[src/rtl/mult_div_unit.sv]
// Iterative MIPS multiply/divide unit: shift-add MULT/MULTU, restoring DIV/DIVU, HI/LO registers.
// Optional MTHI/MTLO write port is enabled by defining MDU_HILO_WRITE_EN.
module mult_div_unit #(
   parameter int WIDTH = 32
) (
   input  logic             clk,
   input  logic             rst_n,
   input  logic             start,
   input  logic [1:0]       op,
   input  logic [WIDTH-1:0] op_a,
   input  logic [WIDTH-1:0] op_b,
`ifdef MDU_HILO_WRITE_EN
   input  logic             hilo_wr,
   input  logic             hilo_sel,
   input  logic [WIDTH-1:0] hilo_din,
`endif
   output logic             busy,
   output logic             done,
   output logic             div_zero,
   output logic [WIDTH-1:0] hi,
   output logic [WIDTH-1:0] lo
);
   localparam int CW = (WIDTH > 1) ? $clog2(WIDTH) : 1;

   typedef enum logic [1:0] {IDLE, CALC, FIXUP, DONE} state_t;

   state_t             state, nxt;
   logic               is_div, sgn_q, sgn_r, dz;
   logic [CW-1:0]      cnt;
   logic [WIDTH-1:0]   opr;
   logic [2*WIDTH-1:0] acc;

   logic               start_ok, signed_op, a_neg, b_neg, b_zero, ge;
   logic [WIDTH-1:0]   a_mag, b_mag, res_hi, res_lo;
   logic [WIDTH:0]     msum, rtrial, rdiff;
   logic [2*WIDTH-1:0] mult_next, div_next, prod;

   assign start_ok  = (state == IDLE) && start;
   assign signed_op = ~op[0];
   assign a_neg     = signed_op & op_a[WIDTH-1];
   assign b_neg     = signed_op & op_b[WIDTH-1];
   assign a_mag     = a_neg ? -op_a : op_a;
   assign b_mag     = b_neg ? -op_b : op_b;
   assign b_zero    = (op_b == '0);

   assign busy = (state == CALC) || (state == FIXUP);
   assign done = (state == DONE);

   always_ff @(posedge clk or negedge rst_n) begin
      if (!rst_n) state <= IDLE;
      else        state <= nxt;
   end

   // Divide-by-zero goes straight to FIXUP: the preloaded acc already holds the result,
   // which keeps done at start+2 without a separate state.
   always_comb begin
      nxt = state;
      case (state)
         IDLE:    if (start) nxt = (op[1] && b_zero) ? FIXUP : CALC;
         CALC:    if (cnt == CW'(WIDTH-1)) nxt = FIXUP;
         FIXUP:   nxt = DONE;
         default: nxt = IDLE;
      endcase
   end

   // One iteration of each algorithm; acc = {upper/remainder, lower/quotient}.
   always_comb begin
      msum      = {1'b0, acc[2*WIDTH-1:WIDTH]} + {1'b0, opr};
      mult_next = acc[0] ? {msum, acc[WIDTH-1:1]} : {1'b0, acc[2*WIDTH-1:1]};
      rtrial    = {acc[2*WIDTH-1:WIDTH], acc[WIDTH-1]};
      rdiff     = rtrial - {1'b0, opr};
      ge        = (rtrial >= {1'b0, opr});
      div_next  = ge ? {rdiff[WIDTH-1:0], acc[WIDTH-2:0], 1'b1}
                     : {rtrial[WIDTH-1:0], acc[WIDTH-2:0], 1'b0};
   end

   always_comb begin
      prod   = sgn_q ? -acc : acc;
      res_hi = prod[2*WIDTH-1:WIDTH];
      res_lo = prod[WIDTH-1:0];
      if (dz) begin
         res_hi = acc[2*WIDTH-1:WIDTH];
         res_lo = acc[WIDTH-1:0];
      end else if (is_div) begin
         res_lo = sgn_q ? -acc[WIDTH-1:0] : acc[WIDTH-1:0];
         res_hi = sgn_r ? -acc[2*WIDTH-1:WIDTH] : acc[2*WIDTH-1:WIDTH];
      end
   end

   always_ff @(posedge clk or negedge rst_n) begin
      if (!rst_n) begin
         is_div <= 1'b0;
         sgn_q  <= 1'b0;
         sgn_r  <= 1'b0;
         dz     <= 1'b0;
         cnt    <= '0;
         opr    <= '0;
         acc    <= '0;
      end else if (start_ok) begin
         is_div <= op[1];
         sgn_q  <= a_neg ^ b_neg;
         sgn_r  <= a_neg;
         dz     <= op[1] & b_zero;
         cnt    <= '0;
         if (op[1]) begin
            opr <= b_mag;
            acc <= b_zero ? {op_a, {WIDTH{1'b1}}} : {{WIDTH{1'b0}}, a_mag};
         end else begin
            opr <= a_mag;
            acc <= {{WIDTH{1'b0}}, b_mag};
         end
      end else if (state == CALC) begin
         cnt <= cnt + CW'(1);
         acc <= is_div ? div_next : mult_next;
      end
   end

   always_ff @(posedge clk or negedge rst_n) begin
      if (!rst_n) begin
         hi       <= '0;
         lo       <= '0;
         div_zero <= 1'b0;
      end else begin
         if (start_ok) div_zero <= 1'b0;
         if (state == FIXUP) begin
            hi       <= res_hi;
            lo       <= res_lo;
            div_zero <= dz;
         end
`ifdef MDU_HILO_WRITE_EN
         else if (hilo_wr && (state == IDLE || state == DONE)) begin
            if (hilo_sel) hi <= hilo_din;
            else          lo <= hilo_din;
         end
`endif
      end
   end
endmodule

[config.mk]
export PLATFORM = asap7
export DESIGN_NAME = mult_div_unit
export DESIGN_NICKNAME = d
export VERILOG_FILES = /design/src/rtl/mult_div_unit.sv
export SDC_FILE = /design/constraint.sdc
export NUM_CORES = 1
export LEC_CHECK = 0
export BUFFER_PORTS_ARGS = -buffer_cell BUFx2_ASAP7_75t_R
export CAP_MARGIN = 20
export CORE_AREA = 1 1 25.8 32.1
export CORNER = WC
export CTS_CLUSTER_DIAMETER = 20
export DETAILED_ROUTE_END_ITERATION = 8
export DIE_AREA = 0 0 26.8 33.1
export PLACE_DENSITY = 0.58
export RECOVER_POWER = 25
export SLEW_MARGIN = 25
export SYNTH_ARGS = -nofsm -noshare
export SYNTH_HDL_FRONTEND = slang
export SYNTH_SLANG_ARGS = --single-unit
[constraint.sdc]
# times in ps, capacitances in fF
create_clock -name clk -period 890 [get_ports clk]
set_input_delay 89 -clock clk [delete_from_list [all_inputs] [get_ports clk]]
set_output_delay 89 -clock clk [all_outputs]
set_load 1 [all_outputs]
# [After elaboration in Yosys (flattened, before gate mapping)]
# Cells that the tools add are included.
[word_totals] reg_bits=172 in_bits=69 out_inout_bits=67 wordCells=64
[classes] n_addsub=8 order_cmp=1 n_eq_ne=6 mux=25 n_bitwise=5 reduce_logical=8
[op_table] cell="$mux 64" n=8
[op_table] cell="$mux 32" n=9
[op_table] cell="$neg 32->32" n=4
[op_table] cell="$neg 64->64" n=1
[op_table] cell="$add 32x32->33" n=1
[op_table] cell="$ge 33x32->1" n=1
[op_table] cell="$logic_not 32->1" n=1
[op_table] cell="$sub 32x32->32" n=1
[op_table] cell="$mux 5" n=2
[op_table] cell="$mux 2" n=3
[op_table] cell="$pmux 2 s3" n=1
[op_table] cell="$add 5x1->5 const B" n=1
[op_table] cell="$eq 5x5->1 const B" n=1
[op_table] cell="$eq 2x2->1 const B" n=2
[op_table] cell="$reduce_bool 2->1" n=2
[op_table] cell="$and 1x1->1" n=3
[op_table] cell="$eq 2x1->1 const B" n=1
[op_table] cell="$logic_and 1x1->1" n=2
[op_table] cell="$logic_not 2->1" n=1
[op_table] cell="$mux 1" n=2
[op_table] cell="$ne 2x1->1 const B" n=1
[op_table] cell="$ne 2x2->1 const B" n=1
[op_table] cell="$reduce_and 2->1" n=1
[op_table] cell="$logic_or 1x1->1" n=1
[op_table] cell="2 further kinds" n=2

# [Depth between registers and ports, before layout]
[logic_depth] word_depth=6 mapped_depth=14 ltp_nobuf=13

# [Worst setup path after synthesis]
# OpenSTA, ideal clock, no wires.
[synth_path] kind="in2reg" from="input op_a[4]" to="register opr[29]" arrival_ps=848.6 required_ps=878.8 setup_slack_ps=30.3 path_stages=12 n_path_buf=1 path_cell_list="OR5x1 OR3x1 OR5x1 OR4x1 OR5x1 OR4x1 OR4x1 NAND2x1 XNOR2x2 OR3x1 OA211x2 BUFx2"
[synth_between] elab_chain_cells=3
[synth_rtl] element="start, declared" line_no="10" text="input logic [WIDTH-1:0] op_a,"
[synth_rtl] element="$neg 32->32" line_no="42" text="assign a_mag = a_neg ? -op_a : op_a;"
[synth_rtl] element="$mux 32" line_no="42"
[synth_rtl] element="$mux 32" line_no="105" text="if (op[1]) begin"
[synth_rtl] element="end signal, assigned" line_no="106" text="opr <= b_mag;"
[synth_rtl] element="end signal, assigned" line_no="109" text="opr <= a_mag;"
[synth_rtl] element="end, declared" line_no="30" text="logic [WIDTH-1:0] opr;"
# No other way between the ends.
# A chain may end at the register's enable or synchronous reset.

# [Final worst setup path]
[layout_path] from="register acc[39]" to="register acc[58]"
[layout_between] elab_chain_cells=5 word_cells_on_any_way=8
[layout_rtl] element="start, declared" line_no="31" text="logic [2*WIDTH-1:0] acc;"
[layout_rtl] element="start signal, assigned" line_no="107" text="acc <= b_zero ? {op_a, {WIDTH{1'b1}}} : {{WIDTH{1'b0}}, a_mag};"
[layout_rtl] element="start signal, assigned" line_no="110" text="acc <= {{WIDTH{1'b0}}, b_mag};"
[layout_rtl] element="start signal, assigned" line_no="114" text="acc <= is_div ? div_next : mult_next;"
[layout_rtl] element="$add 32x32->33 (tied with other cells)" line_no="68" text="msum = {1'b0, acc[2*WIDTH-1:WIDTH]} + {1'b0, opr};"
[layout_rtl] element="$mux 64, on equally long branches" line_no="69, 73"
[layout_rtl] element="$mux 64 *" line_no="114"
[layout_rtl] element="$mux 64 *" line_no="112" text="end else if (state == CALC) begin"
[layout_rtl] element="$mux 64 *" line_no="99" text="end else if (start_ok) begin"
# Every way passes the cells marked *; elsewhere a longest branch is shown, timed or not. The select of a mux whose other input is x is not followed.

==> impl_metrics.toml <==
[critical_path]
critPathLaunchType = "flip-flop"
reg2reg_to = "acc[58]"
crit_path_end_kind = "flip-flop"
cp_slowest_cell = "DFFASRHQNx1"
crit_fanout = 23
critPathBufInv = 1
crit_arrival_ps = 901
reg2reg_depth = 12
reg2reg_setup_slack_ps = 78
max_stage_delay_ps = 99
r2r_start = "acc[39]"
crit_path_cell_trace = "XNOR2x2 > AND4x1 > AND5x1 > AND5x1 > AND5x1 > AO221x1 > OR2x2 > BUFx2 > OR3x1 > OA211x2 > AND3x1 > AO221x1"
crit_family = "simple AND/OR/NAND/NOR gates"
crit_top_cell = "AND5x1"
critPathKind = "reg2reg"
cp_data_required_time_ps = 979

[sta]
finalSetupViolCount = 0
max_freq_mhz = 1230
finClkSkew_ps = 9.80
max-slew-margin-rel_pct = -64.3
drv_slew = 65
tns_ps = 0
period_needed_ps = 812
post-route-period-util_pct = 91.2
rsz0062_at_grt = "false"
worst_pin_slew_ps = 526
hold_viol = 0

[die]
core_um2 = 761
die_w_um = 26.8
die_h_um = 33.1
io_pins = 136
dieArea_um2 = 887
start_util_pct = 34.9
rows = 114

[routing]
wl_per_cell_um = 3.05
drtAntennaViolNets = 0
drcViolationCount = 0
vias_per_cell = 8.19
wl_um = 8150
drtIter0Drc = 628
dr_total_vias = 21900
drtPass1Iterations = 6

[global_routing]
grt_start_max_net_pins = 73
gr-total-overflow = 0
grt_pass1_vias = 19200
grt_pass1_wl_um = 11800
grtUsageTotal_pct = 10.8

[layout]
areaGrowthSynthToFinish_pct = 11.5
drive_gt1_share_pct = 45.0
final_nets = 2501
n_antenna_cell = 0
final_util_pct = 38.9

[logic_synthesis]
synth-compound-area-share_pct = 26.1
yosys_most_used_dff = "DFFASRHQNx1"
synth.distinct_cells = 37
synth.top_cells.by_area = "DFFASRHQNx1, XNOR2x2, AO21x1"
ys_seq_area_share_pct = 24.6
synthCells = 2153
synth-seq-cells = 172
synth_warnings = 1
avgSynthCellArea_um2 = 0.123
synth-simple-area-share_pct = 23.4
async_reset_ff_share_pct = 100
ys_top_cells_by_count = "AO21x1, XNOR2x2, AND2x2, INVx1, DFFASRHQNx1"
synth.most_common_cell = "AO21x1"
synth_top_cell_area_share_pct = 24.6
synth-xor-area-share_pct = 16.4
synth_area_um2 = 265
synth_comb_area_leader = "compound AO/OA/AOI/OAI gates"
synthAdderAreaFrac_pct = 2.03
synth_top_cell_by_area = "DFFASRHQNx1"

[clocking]
clkTransAtPathRegs_ps = 21
ctsRootBufferMaster = "BUFx8"
ctsResizeCount = 0
htree_levels = 4
holdBufCountCts = 1
cts_setup_buffers = 0
worstSkewPairLatency_ps = 122
cts_tree = "done"
cts_buffers = 17
cts_buffer_depth = 2
clkSinkCount = 172

[status]
violations = "slew limit"
run_status = "finished, violations left"

[worst_hold_path]
holdCritPathClass = "in2reg"
hp-start = "op_a[18]"
min_to = "acc[50]"
holdPathStages = 2

[placed_design]
hpwl_um = 6470
gp_congestion = 0.610
io_buffers = 135

[power_and_ir_drop]
power_w = 0.00257
peakVddDrop_v = 0.00285
power_leakage_nw = 2940
power_density_nw_per_um2 = 8700

[job]
maxCapViolCount = 0
## power breakdown
group	switching [W]	internal, W
Sequential	0.000102	0.000316
Clock	0.0000867	0.000120
Combinational	0.000873	0.00107
## final cells by class
cell class / count / area [um2]
Multi-Input combinational cell: 1641 / 181
Tap cell: 228 / 6.65
Clock buffer: 21 / 6.01
Sequential cell: 172 / 65.2
Timing Repair Buffer: 253 / 20.3
Clock inverter: 11 / 2.07
Fill cell: 3794 / 465
Inverter: 173 / 7.61
Tie cell: 172 / 7.52
## worst register-to-register path, delay by kind of cell (launching register included)
kind / cells / stage delay [ps]
xor gates and xnor gates: 1 / 55
DFF: 1 / 99
AOI/OAI and AO/OA: 3 / 120
and+or+nand+nor: 7 / 427
buffers and inverters: 1 / 81
## metal layers
metal | up-vias | wire [um] | GRT usage, %
M7 | - | 12 | 0.137
M6 | 2 | 1 | 0.0139
M5 | 2 | 286 | 3.07
M4 | 203 | 896 | 3.10
M3 | 1505 | 4200 | 23.2
M2 | 12400 | 2750 | 22.9
M1 | 7820 | - | -
## cell usage in the layout (no fill, tap or decap), types with 7 or more instances in the layout
cell type | synthesis | layout
INVx1 | 173 | 170
BUFx16f | 0 | 18
OAI21x1 | 31 | 31
NAND3x1 | 7 | 7
OA21x2 | 118 | 118
AO21x1 | 275 | 273
AO221x1 | 36 | 36
OR2x2 | 62 | 62
AND2x2 | 216 | 216
DFFASRHQNx1 | 172 | 172
NOR2x1 | 37 | 37
NAND2x1 | 127 | 127
AO222x2 | 13 | 13
AOI211x1 | 11 | 11
OA22x2 | 12 | 12
AO22x1 | 11 | 11
AOI21x1 | 21 | 21
XOR2x2 | 53 | 53
XNOR2x2 | 219 | 219
AOI22x1 | 14 | 14
BUFx2 | 166 | 232
AO32x1 | 16 | 16
AND5x1 | 15 | 15
AND4x1 | 38 | 38
TIEHIx1 | 1 | 172
OA211x2 | 73 | 73
OR3x1 | 74 | 74
AND3x1 | 81 | 81
MAJx2 | 38 | 38
OR4x1 | 21 | 21
## registers in the layout (all words and copies together) (netlist names)
| register | flops |
|---|---|
| sgn_q | 1 |
| is_div | 1 |
| acc | 64 |
| state | 2 |
| sgn_r | 1 |
| lo | 32 |
| div_zero | 1 |
| dz | 1 |
| hi | 32 |
| cnt | 5 |
| opr | 32 |
## logic make-up (layout without fill, tap and decap cells)
group / Yosys count / in the layout
buffers and inverters: 339 / 458
DFF: 172 / 172
AOI/OAI and AO/OA: 643 / 643
xor gates and xnor gates: 272 / 272
other: 1 / 172
and+or+nand+nor: 686 / 686
adders and majority gates: 40 / 40
## worst max path at each step
stage                     startpoint  endpoint  slack (ps)  cells after the start
final                        acc[39]   acc[58]          78                     12
after global routing         acc[42]   acc[58]          63                     12
after CTS                    acc[42]   acc[58]          85                     12
after detailed placement     op_a[3]   opr[29]          42                     12
after global placement       op_a[3]   opr[29]          40                     12
after floorplan              op_a[4]   opr[29]          30                     12
## through the flow
stage	instances	hold WS, ps	setup slack (ps)	area, um2
floorplan	2324	60.8	30.3	273
global placement	2623	91.1	39.5	285
detailed placement	2625	92.6	41.5	285
CTS	2658	1.73	84.6	294
global route	2671	13.2	62.9	296
finish	2671	20.5	78.0	296
Note: power is estimated with default switching activity, not from simulation.
